[src/rtl/enc8b10b_multilane.sv]
// -----------------------------------------------------------------------------
// enc8b10b_multilane
//   NBYTES-wide 8b/10b encoder (IEEE 802.3 cl.36 code tables). One running
//   disparity is chained lane 0 -> lane NBYTES-1 inside a single cycle, then
//   registered. The output stage is a one-deep valid/ready register, so the
//   serialiser can stall it.
//
// Parameters
//   NBYTES   bytes encoded per cycle (1..8); lane 0 is transmitted first
//   RD_INIT  running disparity after reset (0 = RD-, 1 = RD+)
//
// Ports
//   CLK        rising-edge clock
//   RESET_N    asynchronous active-low reset
//   IN_VALID   DATAIN/KI valid
//   IN_READY   encoder accepts this cycle (!OUT_VALID || OUT_READY)
//   KI         per-lane control flag (1 = K symbol)
//   DATAIN     lane n = DATAIN[8n+7:8n], bit0 = A .. bit7 = H
//   OUT_VALID  DATAOUT valid
//   OUT_READY  downstream takes DATAOUT
//   DATAOUT    lane n = DATAOUT[10n+9:10n], bit0..9 = a,b,c,d,e,i,f,g,h,j
//   RD_OUT     running disparity after the last lane of DATAOUT
//   K_ERR      (only with ENC8B10B_KERR_EN) lane had KI=1 on a byte that is
//              not a legal K code; such bytes are always encoded as data
//
// Optional feature macro: ENC8B10B_KERR_EN
// -----------------------------------------------------------------------------

// Single-lane combinational encoder.
module enc8b10b_lane (
    input  logic [7:0] din,
    input  logic       k,
    input  logic       rd_in,
    output logic [9:0] code,
    output logic       rd_out
`ifdef ENC8B10B_KERR_EN
    ,
    output logic       kerr
`endif
);
    logic [4:0] x;
    logic [2:0] y;
    logic       kvalid;
    logic       k28;
    logic [5:0] c6;      // RD- form of the 6b code, a at bit 5
    logic [3:0] c4;      // RD- form of the 4b code, f at bit 3
    logic [5:0] s6;
    logic [3:0] s4;
    logic       unbal6;
    logic       unbal4;
    logic       rd_mid;  // disparity between the 6b and 4b sub-blocks
    logic       alt7;

    assign x      = din[4:0];
    assign y      = din[7:5];
    assign kvalid = k && ((x == 5'd28) ||
                          ((y == 3'd7) && ((x == 5'd23) || (x == 5'd27) ||
                                           (x == 5'd29) || (x == 5'd30))));
    assign k28    = kvalid && (x == 5'd28);

`ifdef ENC8B10B_KERR_EN
    assign kerr = k && !kvalid;
`endif

    always_comb begin
        c6 = 6'b000000;
        case (x)
            5'd0:  c6 = 6'b100111;
            5'd1:  c6 = 6'b011101;
            5'd2:  c6 = 6'b101101;
            5'd3:  c6 = 6'b110001;
            5'd4:  c6 = 6'b110101;
            5'd5:  c6 = 6'b101001;
            5'd6:  c6 = 6'b011001;
            5'd7:  c6 = 6'b111000;
            5'd8:  c6 = 6'b111001;
            5'd9:  c6 = 6'b100101;
            5'd10: c6 = 6'b010101;
            5'd11: c6 = 6'b110100;
            5'd12: c6 = 6'b001101;
            5'd13: c6 = 6'b101100;
            5'd14: c6 = 6'b011100;
            5'd15: c6 = 6'b010111;
            5'd16: c6 = 6'b011011;
            5'd17: c6 = 6'b100011;
            5'd18: c6 = 6'b010011;
            5'd19: c6 = 6'b110010;
            5'd20: c6 = 6'b001011;
            5'd21: c6 = 6'b101010;
            5'd22: c6 = 6'b011010;
            5'd23: c6 = 6'b111010;
            5'd24: c6 = 6'b110011;
            5'd25: c6 = 6'b100110;
            5'd26: c6 = 6'b010110;
            5'd27: c6 = 6'b110110;
            5'd28: c6 = k28 ? 6'b001111 : 6'b001110;
            5'd29: c6 = 6'b101110;
            5'd30: c6 = 6'b011110;
            default: c6 = 6'b101011;
        endcase
    end

    // Unbalanced codes (and the balanced-but-alternating D.7) are inverted at RD+.
    assign unbal6 = ($countones(c6) != 3);
    assign s6     = (rd_in && (unbal6 || (x == 5'd7))) ? ~c6 : c6;
    assign rd_mid = rd_in ^ unbal6;

    // A7 replaces P7 where P7 would create a run of five equal bits.
    assign alt7 = kvalid ||
                  (!rd_mid && ((x == 5'd17) || (x == 5'd18) || (x == 5'd20))) ||
                  ( rd_mid && ((x == 5'd11) || (x == 5'd13) || (x == 5'd14)));

    always_comb begin
        c4 = 4'b0000;
        case (y)
            3'd0: c4 = 4'b1011;
            3'd1: c4 = 4'b1001;
            3'd2: c4 = 4'b0101;
            3'd3: c4 = 4'b1100;
            3'd4: c4 = 4'b1101;
            3'd5: c4 = 4'b1010;
            3'd6: c4 = 4'b0110;
            default: c4 = alt7 ? 4'b0111 : 4'b1110;
        endcase
    end

    assign unbal4 = ($countones(c4) != 2);

    // K28.y inverts its balanced 4b codes relative to data when entering at RD+
    // (i.e. rd_mid is RD-), which keeps the comma property.
    always_comb begin
        s4 = c4;
        if (rd_mid && (unbal4 || (y == 3'd3)))
            s4 = ~c4;
        else if (k28 && !rd_mid &&
                 ((y == 3'd1) || (y == 3'd2) || (y == 3'd5) || (y == 3'd6)))
            s4 = ~c4;
    end

    assign rd_out = rd_mid ^ unbal4;
    assign code   = {s4[0], s4[1], s4[2], s4[3],
                     s6[0], s6[1], s6[2], s6[3], s6[4], s6[5]};
endmodule

module enc8b10b_multilane #(
    parameter int NBYTES  = 2,
    parameter bit RD_INIT = 1'b0
) (
    input  logic                   CLK,
    input  logic                   RESET_N,
    input  logic                   IN_VALID,
    output logic                   IN_READY,
    input  logic [NBYTES-1:0]      KI,
    input  logic [8*NBYTES-1:0]    DATAIN,
    output logic                   OUT_VALID,
    input  logic                   OUT_READY,
    output logic [10*NBYTES-1:0]   DATAOUT,
    output logic                   RD_OUT
`ifdef ENC8B10B_KERR_EN
    ,
    output logic [NBYTES-1:0]      K_ERR
`endif
);
    logic [NBYTES-1:0][9:0] code_nxt;
    logic                   rd_last;
    logic                   accept;
`ifdef ENC8B10B_KERR_EN
    logic [NBYTES-1:0]      kerr_nxt;
`endif

    assign IN_READY = !OUT_VALID || OUT_READY;
    assign accept   = IN_VALID && IN_READY;

    // RD_OUT doubles as the running-disparity register: it always holds the RD
    // left by the last accepted word, which is where the next word starts.
    // Per-block rd signals keep the disparity chain as distinct nets.
    for (genvar g = 0; g < NBYTES; g++) begin : g_lane
        logic rd_i;
        logic rd_o;
        if (g == 0) begin : g_first
            assign rd_i = RD_OUT;
        end else begin : g_next
            assign rd_i = g_lane[g-1].rd_o;
        end
        enc8b10b_lane u_lane (
            .din    (DATAIN[8*g +: 8]),
            .k      (KI[g]),
            .rd_in  (rd_i),
            .code   (code_nxt[g]),
            .rd_out (rd_o)
`ifdef ENC8B10B_KERR_EN
            ,
            .kerr   (kerr_nxt[g])
`endif
        );
    end

    assign rd_last = g_lane[NBYTES-1].rd_o;

    always_ff @(posedge CLK or negedge RESET_N) begin
        if (!RESET_N) begin
            OUT_VALID <= 1'b0;
            DATAOUT   <= '0;
            RD_OUT    <= RD_INIT;
`ifdef ENC8B10B_KERR_EN
            K_ERR     <= '0;
`endif
        end else if (accept) begin
            OUT_VALID <= 1'b1;
            DATAOUT   <= code_nxt;
            RD_OUT    <= rd_last;
`ifdef ENC8B10B_KERR_EN
            K_ERR     <= kerr_nxt;
`endif
        end else if (OUT_READY) begin
            OUT_VALID <= 1'b0;
        end
    end
endmodule

[config.mk]
export PLATFORM = asap7
export DESIGN_NAME = enc8b10b_multilane
export DESIGN_NICKNAME = d
export VERILOG_FILES = /design/src/rtl/enc8b10b_multilane.sv
export SDC_FILE = /design/constraint.sdc
export NUM_CORES = 1
export LEC_CHECK = 0
export BUFFER_PORTS_ARGS = -buffer_cell BUFx4_ASAP7_75t_R
export CAP_MARGIN = 20
export CORE_MARGIN = 1
export CORE_UTILIZATION = 45
export CORNER = BC
export DETAILED_ROUTE_END_ITERATION = 10
export GPL_ROUTABILITY_DRIVEN = 0
export PLACE_DENSITY = 0.67
export SLEW_MARGIN = 5
export SYNTH_ARGS = -nofsm -noshare
export SYNTH_HDL_FRONTEND = slang
export SYNTH_SLANG_ARGS = --single-unit
[constraint.sdc]
# times in ps, capacitances in fF
create_clock -name CLK -period 560 [get_ports CLK]
set_input_delay 56 -clock CLK [delete_from_list [all_inputs] [get_ports CLK]]
set_output_delay 56 -clock CLK [all_outputs]
set_load 5 [all_outputs]
Word level (Yosys, flattened, before mapping):

Index checks and enable logic that the tools add are counted.

* register bits: 22
* output and inout bits: 23
* word-level logic and storage cells: 179

* add/subtract/negate cells: 16
* eq/ne operators: 78
* multiplexer cells: 16
* bitwise logic cells: 8
* reduce and logical (&&, ||, !) cells: 58

Operators with widths (number)
* 6-bit case mux with 31 select lines: 2
* 32-bit adder: 6
* 5-bit equality test, second input constant: 30
* 32-bit by 3-bit inequality test with 1-bit output, second input constant: 4
* 5-bit by 4-bit equality test with 1-bit output, second input constant: 16
* 4-bit case mux with 7 select lines: 2
* 5-bit by 3-bit equality test with 1-bit output, second input constant: 8
* 1-bit logical OR: 31
* 3-bit equality test, second input constant: 8
* 4-bit 2-to-1 mux: 6
* 1-bit by 1-bit adder with 2-bit output: 10
* 5-bit by 2-bit equality test with 1-bit output, second input constant: 4
* 1-bit logical AND: 19
* 3-bit by 2-bit equality test with 1-bit output, second input constant: 4
* 6-bit 2-to-1 mux: 2
* 6-bit inverter: 2
* 5-bit by 1-bit equality test with 1-bit output, second input constant: 2
* 5-bit zero test: 2
* 4-bit inverter: 2
* 3-bit by 1-bit equality test with 1-bit output, second input constant: 2
* 3-bit zero test: 2
* 1-bit 2-to-1 mux: 4
* 1-bit bitwise XOR: 4
* 1-bit zero test: 3
* 2-bit nonzero test: 1

Longest topological paths before layout:

Gate-level depths: netlist of run 1.

* depth after elaboration: 38
* mapped depth: 10
* gate-level depth less buffers: 8

Hierarchy:

Synthesis of run 1 repeated with hierarchy kept, for this count alone.

* cells, all modules: 309
* area, all modules: 38.579 um^2

By module, submodules not included
* enc8b10b_lane: times used 2, cells an instance 105, area an instance 11.766 um^2, seq. area each 0.000 um^2
* enc8b10b_multilane: times used 1, cells an instance 99, area an instance 15.047 um^2, seq. area each 8.340 um^2

Worst setup path after synthesis of run 1:

No wires, ideal clock.

* kind: input to register
* start point: input DATAIN[2]
* end point: register DATAOUT[19]
* arrival time: 259.7 ps
* data required time: 545.3 ps
* slack: 285.6 ps
* stages on the path: 10
* buffers on the path: 2
* cells stage by stage: BUFx6f -> OA211x2 -> OA31x2 -> OR3x1 -> XNOR2x1 -> AND5x1 -> AO21x1 -> BUFx6f -> AND3x1 -> OA31x2

* longest elaborated chain between the ends: 38
* elaborated cells between the ends (all ways): 82

Ends and longest elaborated chain
* start, declared: line 154 `input logic [8*NBYTES-1:0] DATAIN,`
* 5-bit equality test: line 57, 67
* 1-bit logical OR (2 in a row): line 57 `((y == 3'd7) && ((x == 5'd23) || (x == 5'd27) ||`
* 1-bit logical OR: line 58 `(x == 5'd29) || (x == 5'd30))));`
* 1-bit logical AND: line 57
* 1-bit logical OR: line 56 `assign kvalid = k && ((x == 5'd28) ||`
* 1-bit logical AND: line 56
* 1-bit logical AND: line 59 `assign k28 = kvalid && (x == 5'd28);`
* 1-bit 2-to-1 mux: line 96 `5'd28: c6 = k28 ? 6'b001111 : 6'b001110;`
* [... 21 more ...]
* 4-bit 2-to-1 mux: line 123 `default: c4 = alt7 ? 4'b0111 : 4'b1110;`
* 4-bit case mux with 7 select lines: line 115 `case (y)`
* 1-bit by 1-bit adder with 2-bit output (implied by the code): line 127 `assign unbal4 = ($countones(c4) != 2);`
* 32-bit adder (implied by the code): line 127
* 32-bit by 3-bit inequality test with 1-bit output: line 127
* 1-bit logical OR: line 133 `if (rd_mid && (unbal4 || (y == 3'd3)))`
* 1-bit logical AND: line 133
* 4-bit 2-to-1 mux *: line 133
* end signal, assigned: line 210 `DATAOUT <= code_nxt;`
* end, declared: line 157 `output logic [10*NBYTES-1:0] DATAOUT,`

Mark *: on every way between the ends. The rest lies on a longest branch, timed or not.
A chain may end at the register's enable or synchronous reset.

Worst setup path after layout of run 1:

Ends and elaborated chain as after synthesis.

==> reports/metrics.csv, run 1 <==
stage,metric,value,unit
outcome,status,completed,
timing,rsz0062_at_grt,no,
global_route,track_usage,6.70,%
timing,relSlewSlack,67.6,%
floorplanning,rows,34,
cts,ctsHoldBuffers,0,
placed_design,dpl.hpwl,521,um
run,maxCapViolations,0,
power_and_ir_drop,sequentialPowerShare,24.2,%
timing,finalWorstPathRequiredPeriod,280,ps
floorplanning,initial_utilization,45.7,%
worst_setup_path,timing.critical_path.to_type,flip-flop,
power_and_ir_drop,vdd_drop_max,1.92,mV
layout,final_core_utilization,51.9,%
power_and_ir_drop,post-layout-total-power,379,uW
synthesis,yosysWarnings,1,
synthesis,postSynthRegisterBits,22,
worst_setup_path,path_class,input port to flip-flop,
cts,clk-insertion-delay-late,34,ps
worst_setup_path,worst_ep_required_time,582,ps
layout,post_route_cells_drive_above_1_share,42.0,%
layout,fillCellCount,505,
worst_setup_path,critical_path.max_fanout,25,
timing,finalSetupTns,0,ps
timing,report.final.setup_viol,0,
power_and_ir_drop,p_clk_share,8.7,%
power_and_ir_drop,p_sw,146,uW
floorplanning,ios,45,
cts,cts_setup_buffers,0,
cts,clock_buffer_count_from_cts,3,
global_route,vias_in_the_first_global_route,2513,
synthesis,synth_ff_type,DFFASRHQNx1_ASAP7_75t_R,
power_and_ir_drop,power_report.internal_total,232,uW
synthesis,async_reset_ff_share,100,%
timing,final_hold_violation_count,0,
cts,postCtsResizedCells,0,
global_route,grt_overflow,0,
detailed_routing,post_drt_wl_per_cell,1.55,um
global_route,grt_start_max_net_pins,26,
layout,synth_to_layout_area_growth,13.6,%
layout,total_nets_final,387,
cts,clk_transition_reported_paths,27,ps
detailed_routing,initialDrtViolationCount,107,
placed_design,dp.cells,428,
synthesis,syn_area,38.8,um2
detailed_routing,drt-vias-per-instance,6.41,
min_path,min-delay-path-class,input port to async pin,
timing,finClkSkew,2.63,ps
detailed_routing,antenna_violating_nets_post_route,0,
timing,final_min_period_over_clock_period,50.1,%
floorplanning,floorplan.die_area,127,um2
placed_design,io_buffers,44,
cts,ctsHtreeMaxLevel,1,
synthesis,synth_cell_type_count,40,
worst_setup_path,setup.reg_to_reg.worst_slack,316,ps
synthesis,postSynthCellCount,326,
detailed_routing,routed-via-count,2769,
worst_setup_path,critPathLaunchType,input port,
cts,clock_sinks,22,
power_and_ir_drop,p_per_area,8610,nW/um2
timing,tightestPinTransition,104,ps
timing,achievable-frequency,3570,MHz
worst_setup_path,worst-endpoint-arrival,302,ps
timing,final-max-slew-violation-count,0,
power_and_ir_drop,p_sw_share,38.6,%
detailed_routing,detail_route.first_pass.iterations,3,
cts,root_cell_of_the_clock_tree,BUFx2_ASAP7_75t_R,
floorplanning,die_w,11.3,um
power_and_ir_drop,static_power_due_to_leakage,0.0258,uW
synthesis,seq_total_area_yosys,21.5,%
floorplanning,placeableCoreArea,84.8,um2
layout,mostFrequentLayoutCells,"45 x AO21x1_ASAP7_75t_R, 44 x BUFx4_ASAP7_75t_R, 39 x INVx1_ASAP7_75t_R, 36 x OA21x2_ASAP7_75t_R",
cts,cts_buffer_depth,2,
cts,tritoncts,done,
layout,mostFrequentLayoutCell,AO21x1_ASAP7_75t_R,
global_route,grt_pass1_wl,1.14,mm
detailed_routing,postRouteWirelength,670,um
layout,post_layout_nonfiller_instances,432,
floorplanning,floorplan.die.height,11.3,um
synthesis,avgSynthCellArea,0.119,um2
detailed_routing,drc,0,
layout,inserted_diodes,0,
power_and_ir_drop,combinationalPowerShare,67.2,%
[state kept, by name, indices dropped and copies added, names as in the netlist]
signal / count
RD_OUT: 1
OUT_VALID: 1
DATAOUT: 20
[metrics by stage]
stage          instance area (um2)  hold WS [ps]  setup slack, ps
6_report                      44.0          22.8              280
5_1_grt                       44.0          22.0              275
4_1_cts                       44.0          22.9              281
3_5_place_dp                  43.6          48.8              244
3_3_place_gp                  43.6          48.7              247
2_1_floorplan                 39.7          39.1              286
[logic make-up after synthesis]
family                   after synthesis  share of synthesized area (%)
AO/OA/AOI/OAI                        120                           33.9
XOR/XNOR                              31                           13.0
adder cells (fa/ha/maj)                5                           1.69
buffers and inverters                 70                           10.9
flip-flops                            22                           21.5
other                                  1                          0.113
AND/OR/NAND/NOR                       77                           18.8
[synth_stat cells, types with 2 or more instances]
| master | count | share of area [%] |
|---|---|---|
| AO21x1_ASAP7_75t_R | 45 | 10 |
| INVx1_ASAP7_75t_R | 39 | 4.4 |
| OA21x2_ASAP7_75t_R | 36 | 9.5 |
| BUFx2_ASAP7_75t_R | 27 | 5.1 |
| DFFASRHQNx1_ASAP7_75t_R | 22 | 22 |
| XNOR2x2_ASAP7_75t_R | 16 | 6.6 |
| AND2x2_ASAP7_75t_R | 15 | 3.4 |
| NAND2x1_ASAP7_75t_R | 14 | 3.2 |
| NOR2x1_ASAP7_75t_R | 11 | 2.5 |
| XOR2x2_ASAP7_75t_R | 10 | 4.1 |
| OR3x1_ASAP7_75t_R | 9 | 2.0 |
| AND3x1_ASAP7_75t_R | 8 | 1.8 |
| OA211x2_ASAP7_75t_R | 7 | 2.1 |
| OAI21x1_ASAP7_75t_R | 7 | 2.1 |
| OR2x2_ASAP7_75t_R | 6 | 1.4 |
| MAJx2_ASAP7_75t_R | 5 | 1.7 |
| AO221x1_ASAP7_75t_R | 4 | 1.5 |
| AO32x1_ASAP7_75t_R | 4 | 1.2 |
| AOI21x1_ASAP7_75t_R | 4 | 1.2 |
| OR4x1_ASAP7_75t_R | 4 | 1.1 |
| XNOR2x1_ASAP7_75t_R | 4 | 1.8 |
| BUFx6f_ASAP7_75t_R | 3 | 1.1 |
| NOR3x1_ASAP7_75t_R | 3 | 1.2 |
| OA31x2_ASAP7_75t_R | 3 | 1.7 |
| AND4x1_ASAP7_75t_R | 2 | 0.53 |
| AO22x1_ASAP7_75t_R | 2 | 0.68 |
| AO31x2_ASAP7_75t_R | 2 | 1.2 |
| OA22x2_ASAP7_75t_R | 2 | 0.75 |
[final cells by class]
type	count	area [um2]	area share, %
tie	22	0.962	2.19
sequential	22	8.34	18.9
tap	68	1.98	4.50
inverter	39	1.71	3.88
multi-input combinational	233	26.1	59.4
clock buffer	4	0.394	0.894
timing repair buffer	44	4.49	10.2
[power by group through the flow]
stage	clock network [uW]	logic (uW)	registers [uW]
after global routing	35.2	265	92.4
after global placement	0	254	93.4
after CTS	33.3	257	91.7
after floorplan	0	210	92.9
final	32.9	254	91.5
after detailed placement	0	256	93.5
[final timing paths]
path | to | cells past startpoint | from
min reg2reg | DATAOUT[7] | 2 | DATAOUT[7]
max | DATAOUT[19] | 9 | DATAIN[2]
min in group CLK | OUT_VALID | 3 | IN_VALID
max reg2reg | DATAOUT[19] | 7 | RD_OUT
max in group asynchronous | DATAOUT[16] | 1 | RESET_N
min | DATAOUT[9] | 1 | RESET_N
[worst max-delay path, cell delays in order]
cell,delay [ps]
BUFx4_ASAP7_75t_R,28
OA211x2_ASAP7_75t_R,39
OA31x2_ASAP7_75t_R,19
OR3x1_ASAP7_75t_R,24
XNOR2x1_ASAP7_75t_R,22
AND5x1_ASAP7_75t_R,32
AO21x1_ASAP7_75t_R,31
AND3x1_ASAP7_75t_R,27
OA31x2_ASAP7_75t_R,19
[layer usage]
metal | global-route usage (%) | share of wire (%) | wire length [um] | vias up
M1 | - | - | - | 1155
M6 | 0 | 0 | 0 | 0
M4 | 1.94 | 8.7 | 58 | 17
M3 | 12.2 | 45 | 304 | 98
M2 | 17.1 | 44 | 293 | 1499
M7 | 0 | 0 | 0 | -
M5 | 1.51 | 2.1 | 14 | 0
Note: power is estimated with default switching activity, not from simulation.
==> run 2: changes to the inputs <==
- clock period: 560 -> 290 ps (I/O delays scaled with it)
==> run 2 against run 1 <==
Via count is 0.83% higher. Die area unchanged. Total power rose by 89%. Non-clock buffer count increased by 5. Setup slack worse by 230 ps. Cell count up 0.93%. Critical path type is now flip-flop to flip-flop.
==> reports/metrics.csv, run 2 (synthesis results as in run 1) <==
stage,metric,value,unit
global_route,gr-usage-m3,12.0,%
detailed_routing,detail_route.first_pass.iterations,3,
worst_setup_path,critPathLaunchType,flip-flop,
detailed_routing,initialDrtViolationCount,95,
cts,postCtsResizedCells,0,
worst_setup_path,critPathLaunch,RD_OUT,
timing,rsz0062_at_grt,no,
run,maxCapViolations,0,
power_and_ir_drop,post-layout-total-power,715,uW
detailed_routing,routed-via-count,2792,
detailed_routing,drt-vias-per-instance,6.40,
timing,tightestPinTransition,102,ps
cts,tritoncts,done,
floorplanning,placeableCoreArea,84.8,um2
timing,final_min_period_over_clock_period,83.9,%
timing,report.final.setup_viol,0,
layout,mostFrequentLayoutCells,"45 x AO21x1_ASAP7_75t_R, 44 x BUFx4_ASAP7_75t_R, 39 x INVx1_ASAP7_75t_R, 36 x OA21x2_ASAP7_75t_R",
cts,clock_sinks,22,
global_route,grt_start_max_net_pins,24,
worst_setup_path,path_class,flip-flop to flip-flop,
timing,finalWorstPathRequiredPeriod,243,ps
outcome,status,completed,
layout,post_route_cells_drive_above_1_share,42.7,%
floorplanning,rows,34,
layout,largest_register,DATAOUT,
cts,root_cell_of_the_clock_tree,BUFx2_ASAP7_75t_R,
cts,cts_buffer_depth,2,
worst_setup_path,setup.reg_to_reg.worst_slack,47,ps
timing,achievable-frequency,4110,MHz
global_route,track_usage,6.74,%
global_route,grt_util_m2,17.4,%
worst_setup_path,r2r-start,RD_OUT,
layout,total_nets_final,392,
power_and_ir_drop,vdd_drop_max,3.53,mV
worst_setup_path,r2r_cells,7,
timing,relSlewSlack,68.0,%
global_route,grt_pass1_wl,1.15,mm
cts,clk-insertion-delay-late,34,ps
placed_design,io_buffers,44,
layout,fillCellCount,492,
global_route,grt_overflow,0,
floorplanning,floorplan.die_area,127,um2
cts,clock_buffer_count_from_cts,3,
global_route,vias_in_the_first_global_route,2515,
detailed_routing,postRouteWirelength,665,um
floorplanning,die_w,11.3,um
timing,final_hold_violation_count,0,
detailed_routing,antenna_violating_nets_post_route,0,
floorplanning,floorplan.die.height,11.3,um
layout,mostFrequentLayoutCell,AO21x1_ASAP7_75t_R,
placed_design,dpl.hpwl,528,um
layout,inserted_diodes,0,
detailed_routing,post_drt_wl_per_cell,1.53,um
worst_setup_path,critical_path.max_fanout,6,
worst_setup_path,timing.critical_path.to_type,flip-flop,
power_and_ir_drop,p_per_area,16100,nW/um2
detailed_routing,drc,0,
layout,reg_top3,"DATAOUT: 20 flops, OUT_VALID: 1 flops, RD_OUT: 1 flops",
worst_setup_path,worst_r2r_endpoint,DATAOUT[19],
worst_setup_path,worst-endpoint-arrival,265,ps
timing,finalSetupTns,0,ps
global_route,gr-usage-m4,1.91,%
global_route,grt_busiest_layer,M2,
worst_setup_path,worst_ep_required_time,312,ps
floorplanning,initial_utilization,45.7,%
layout,max_reg_flops,20,
cts,ctsHtreeMaxLevel,1,
power_and_ir_drop,static_power_due_to_leakage,0.0260,uW
cts,cts_setup_buffers,0,
cts,ctsHoldBuffers,1,
min_path,min-delay-path-class,input port to async pin,
cts,clk_transition_reported_paths,24,ps
layout,synth_to_layout_area_growth,14.2,%
timing,finClkSkew,2.27,ps
timing,final-max-slew-violation-count,0,
floorplanning,ios,45,
run 2: changes by cell type in the layout (fill, tap and decap cells not counted), sizes merged:
cell and change:
BUF +4
run 2: per-layer routing:
metal / vias up / wire length [um]
M6: 0 / 0
M4: 19 / 55
M2: 1502 / 302
M1: 1166 / -
M5: 0 / 16
M3: 105 / 291
M7: - / 0
run 2: final cells by class:
cell class,instances,area (um2),area share [%]
inverter,39,1.71,3.85
clock buffer,3,0.219,0.494
timing repair buffer,49,4.91,11.1
tie,22,0.962,2.17
multi-input combinational,233,26.1,59.1
sequential,22,8.34,18.8
tap,68,1.98,4.48
run 2: power by group:
part	leakage, uW	internal [uW]	switching, uW
Combinational	0.0232	256	236
Clock	0.000130	14.2	31.3
Sequential	0.00267	165	12.2
Total	0.0260	435	280
run 2: critical path, cell delays in order (launching register included):
cell and delay (ps):
DFFASRHQNx1_ASAP7_75t_R 47, INVx1_ASAP7_75t_R 21, XNOR2x2_ASAP7_75t_R 31, XNOR2x1_ASAP7_75t_R 20
AND5x1_ASAP7_75t_R 32, AO21x1_ASAP7_75t_R 31, AND3x1_ASAP7_75t_R 27, OA31x2_ASAP7_75t_R 19
run 2: metrics by stage:
stage / instance area, um2 / util, % / hold WS [ps] / worst slack (ps) / std cells
after floorplan: 39.7 / - / 12.1 / 42.6 / 347
after global placement: 44.0 / 51.9 / 38.0 / 16.3 / 432
after detailed placement: 44.0 / 51.9 / 37.7 / 14.2 / 432
after CTS: 44.3 / 52.2 / 9.15 / 46.2 / 436
after global routing: 44.3 / 52.2 / 9.29 / 38.8 / 436
final: 44.3 / 52.2 / 8.65 / 46.8 / 436
run 2: worst max path at each step:
stage	to	slack, ps	depth (start not counted)
6_report	DATAOUT[19]	47	7
5_1_grt	DATAOUT[19]	39	7
4_1_cts	DATAOUT[19]	46	7
3_3_place_gp	DATAOUT[19]	16	9
2_1_floorplan	DATAOUT[19]	43	10
3_5_place_dp	DATAOUT[19]	14	9
==> run 3: changes to the inputs <==
- clock period: 290 -> 238 ps (I/O delays scaled with it)
==> run 3 against run 2 <==
Cell count up 8.3%. Clock skew up 0.68 ps. Largest power group unchanged. Design area up 7.6%. Largest cell class unchanged. Sequential cell count unchanged. Highest routed layer unchanged. Maximum frequency up 11%. Critical endpoint is now DATAOUT[9]. Setup slack worse by 28 ps. Sequential power up 22%.
==> reports/metrics.csv, run 3 (synthesis results as in run 1) <==
stage,metric,value,unit
outcome,status,completed,
floorplanning,rows,34,
floorplanning,placeableCoreArea,84.8,um2
placed_design,dp.cells,467,
worst_setup_path,worst-endpoint-arrival,245,ps
detailed_routing,postRouteWirelength,702,um
worst_setup_path,r2r_cells,8,
global_route,grt_pass1_wl,1.20,mm
layout,post_route_cells_drive_above_1_share,47.8,%
worst_setup_path,path_class,flip-flop to flip-flop,
cts,ctsHoldBuffers,1,
placed_design,dpl.hpwl,568,um
layout,max_reg_flops,20,
cts,clk_transition_reported_paths,27,ps
cts,cts_setup_buffers,0,
global_route,grt_overflow,0,
timing,relSlewSlack,72.4,%
detailed_routing,dr_wl_m4,48,um
detailed_routing,post_drt_wl_per_cell,1.49,um
detailed_routing,routed-via-count,2968,
min_path,min-delay-path-class,input port to async pin,
global_route,track_usage,6.96,%
timing,achievable-frequency,4560,MHz
timing,finalSetupTns,0,ps
detailed_routing,drt-vias-per-instance,6.29,
detailed_routing,wl_m2,303,um
power_and_ir_drop,vdd_drop_max,6.37,mV
power_and_ir_drop,p_per_area,19800,nW/um2
cts,cts_buffer_depth,2,
worst_setup_path,worst_ep_required_time,264,ps
floorplanning,floorplan.die.height,11.3,um
layout,mostFrequentLayoutCell,AO21x1_ASAP7_75t_R,
cts,postCtsResizedCells,0,
layout,largest_register,DATAOUT,
cts,ctsHtreeMaxLevel,1,
layout,final_core_utilization,56.2,%
timing,final_min_period_over_clock_period,92.2,%
timing,final-max-slew-violation-count,0,
worst_setup_path,timing.critical_path.to_type,flip-flop,
layout,mostFrequentLayoutCells,"45 x AO21x1_ASAP7_75t_R, 44 x BUFx4_ASAP7_75t_R, 39 x INVx1_ASAP7_75t_R, 37 x BUFx3_ASAP7_75t_R, 36 x OA21x2_ASAP7_75t_R",
cts,clock_buffer_count_from_cts,3,
global_route,gr-usage-m3,13.4,%
floorplanning,initial_utilization,45.7,%
cts,tritoncts,done,
power_and_ir_drop,static_power_due_to_leakage,0.0288,uW
floorplanning,ios,45,
layout,reg_top3,"DATAOUT: 20 flops, OUT_VALID: 1 flops, RD_OUT: 1 flops",
layout,post_layout_nonfiller_instances,472,
cts,root_cell_of_the_clock_tree,BUFx2_ASAP7_75t_R,
layout,synth_to_layout_area_growth,22.9,%
detailed_routing,antenna_violating_nets_post_route,0,
layout,inserted_diodes,0,
timing,finalWorstPathRequiredPeriod,220,ps
floorplanning,floorplan.die_area,127,um2
timing,tightestPinTransition,88.2,ps
timing,finClkSkew,2.95,ps
layout,total_nets_final,427,
cts,clk-insertion-delay-late,35,ps
timing,final_hold_violation_count,0,
timing,rsz0062_at_grt,no,
timing,report.final.setup_viol,0,
worst_setup_path,critPathLaunchType,flip-flop,
detailed_routing,m3_length,329,um
floorplanning,die_w,11.3,um
run,maxCapViolations,0,
global_route,grt_busiest_layer,M2,
detailed_routing,drc,0,
detailed_routing,detail_route.first_pass.iterations,4,
global_route,gr-usage-m4,1.29,%
global_route,grt_start_max_net_pins,23,
cts,clock_sinks,22,
global_route,grt_util_m2,17.1,%
detailed_routing,initialDrtViolationCount,99,
global_route,vias_in_the_first_global_route,2778,
worst_setup_path,critical_path.max_fanout,4,
placed_design,io_buffers,44,
run 3: cell types whose count changed in the layout (fill, tap and decap cells not counted), sizes merged:
cell	previous run	this run
BUF	52	88
run 3: routing by layer:
layer | vias to the layer above | share of wire, %
M1 | 1238 | -
M2 | 1611 | 43
M3 | 101 | 47
M4 | 18 | 6.8
M5 | 0 | 2.8
M6 | 0 | 0
M7 | - | 0
run 3: worst paths after layout:
check | start | end | slack (ps)
setup / recovery | RD_OUT | DATAOUT[9] | 18
hold / removal | RESET_N | DATAOUT[6] | 0.8
setup reg to reg | RD_OUT | DATAOUT[9] | 18
hold reg to reg | DATAOUT[7] | DATAOUT[7] | 50
max in group asynchronous | RESET_N | DATAOUT[17] | 222
min in group CLK | IN_VALID | OUT_VALID | 15
run 3: critical path, cell delays in order (launching register included):
cell and delay (ps):
DFFASRHQNx1_ASAP7_75t_R 47, INVx1_ASAP7_75t_R 11, BUFx3_ASAP7_75t_R 18, OA211x2_ASAP7_75t_R 29
OR5x1_ASAP7_75t_R 34, AO31x2_ASAP7_75t_R 15, OA21x2_ASAP7_75t_R 17, XOR2x2_ASAP7_75t_R 23
OA21x2_ASAP7_75t_R 14
run 3: layout make-up:
class | count | area (um2)
fillers | 485 | 37.1
multi-input cells | 233 | 26.1
flip-flops and latches | 22 | 8.34
repair buffers | 84 | 8.09
well taps | 68 | 1.98
inverters | 39 | 1.71
tie cells | 22 | 0.962
clock buffers | 4 | 0.394
run 3: report_power, final:
group          switching [uW]  internal (uW)  total, uW
registers                15.0            201        216
logic                     300            350        650
clock network            42.5           36.1       78.6
total                     358            587        944
run 3: stage by stage:
| stage | hold slack, ps | power, uW | area (um2) | setup slack [ps] |
|---|---|---|---|---|
| floorplan | 6.90 | 712 | 39.8 | -0.474 |
| global placement | 32.9 | 868 | 47.2 | -6.99 |
| detailed placement | 32.4 | 873 | 47.2 | -9.23 |
| CTS | 2.54 | 949 | 47.6 | 18.3 |
| global route | 2.51 | 976 | 47.6 | 12.5 |
| finish | 0.776 | 944 | 47.6 | 18.5 |
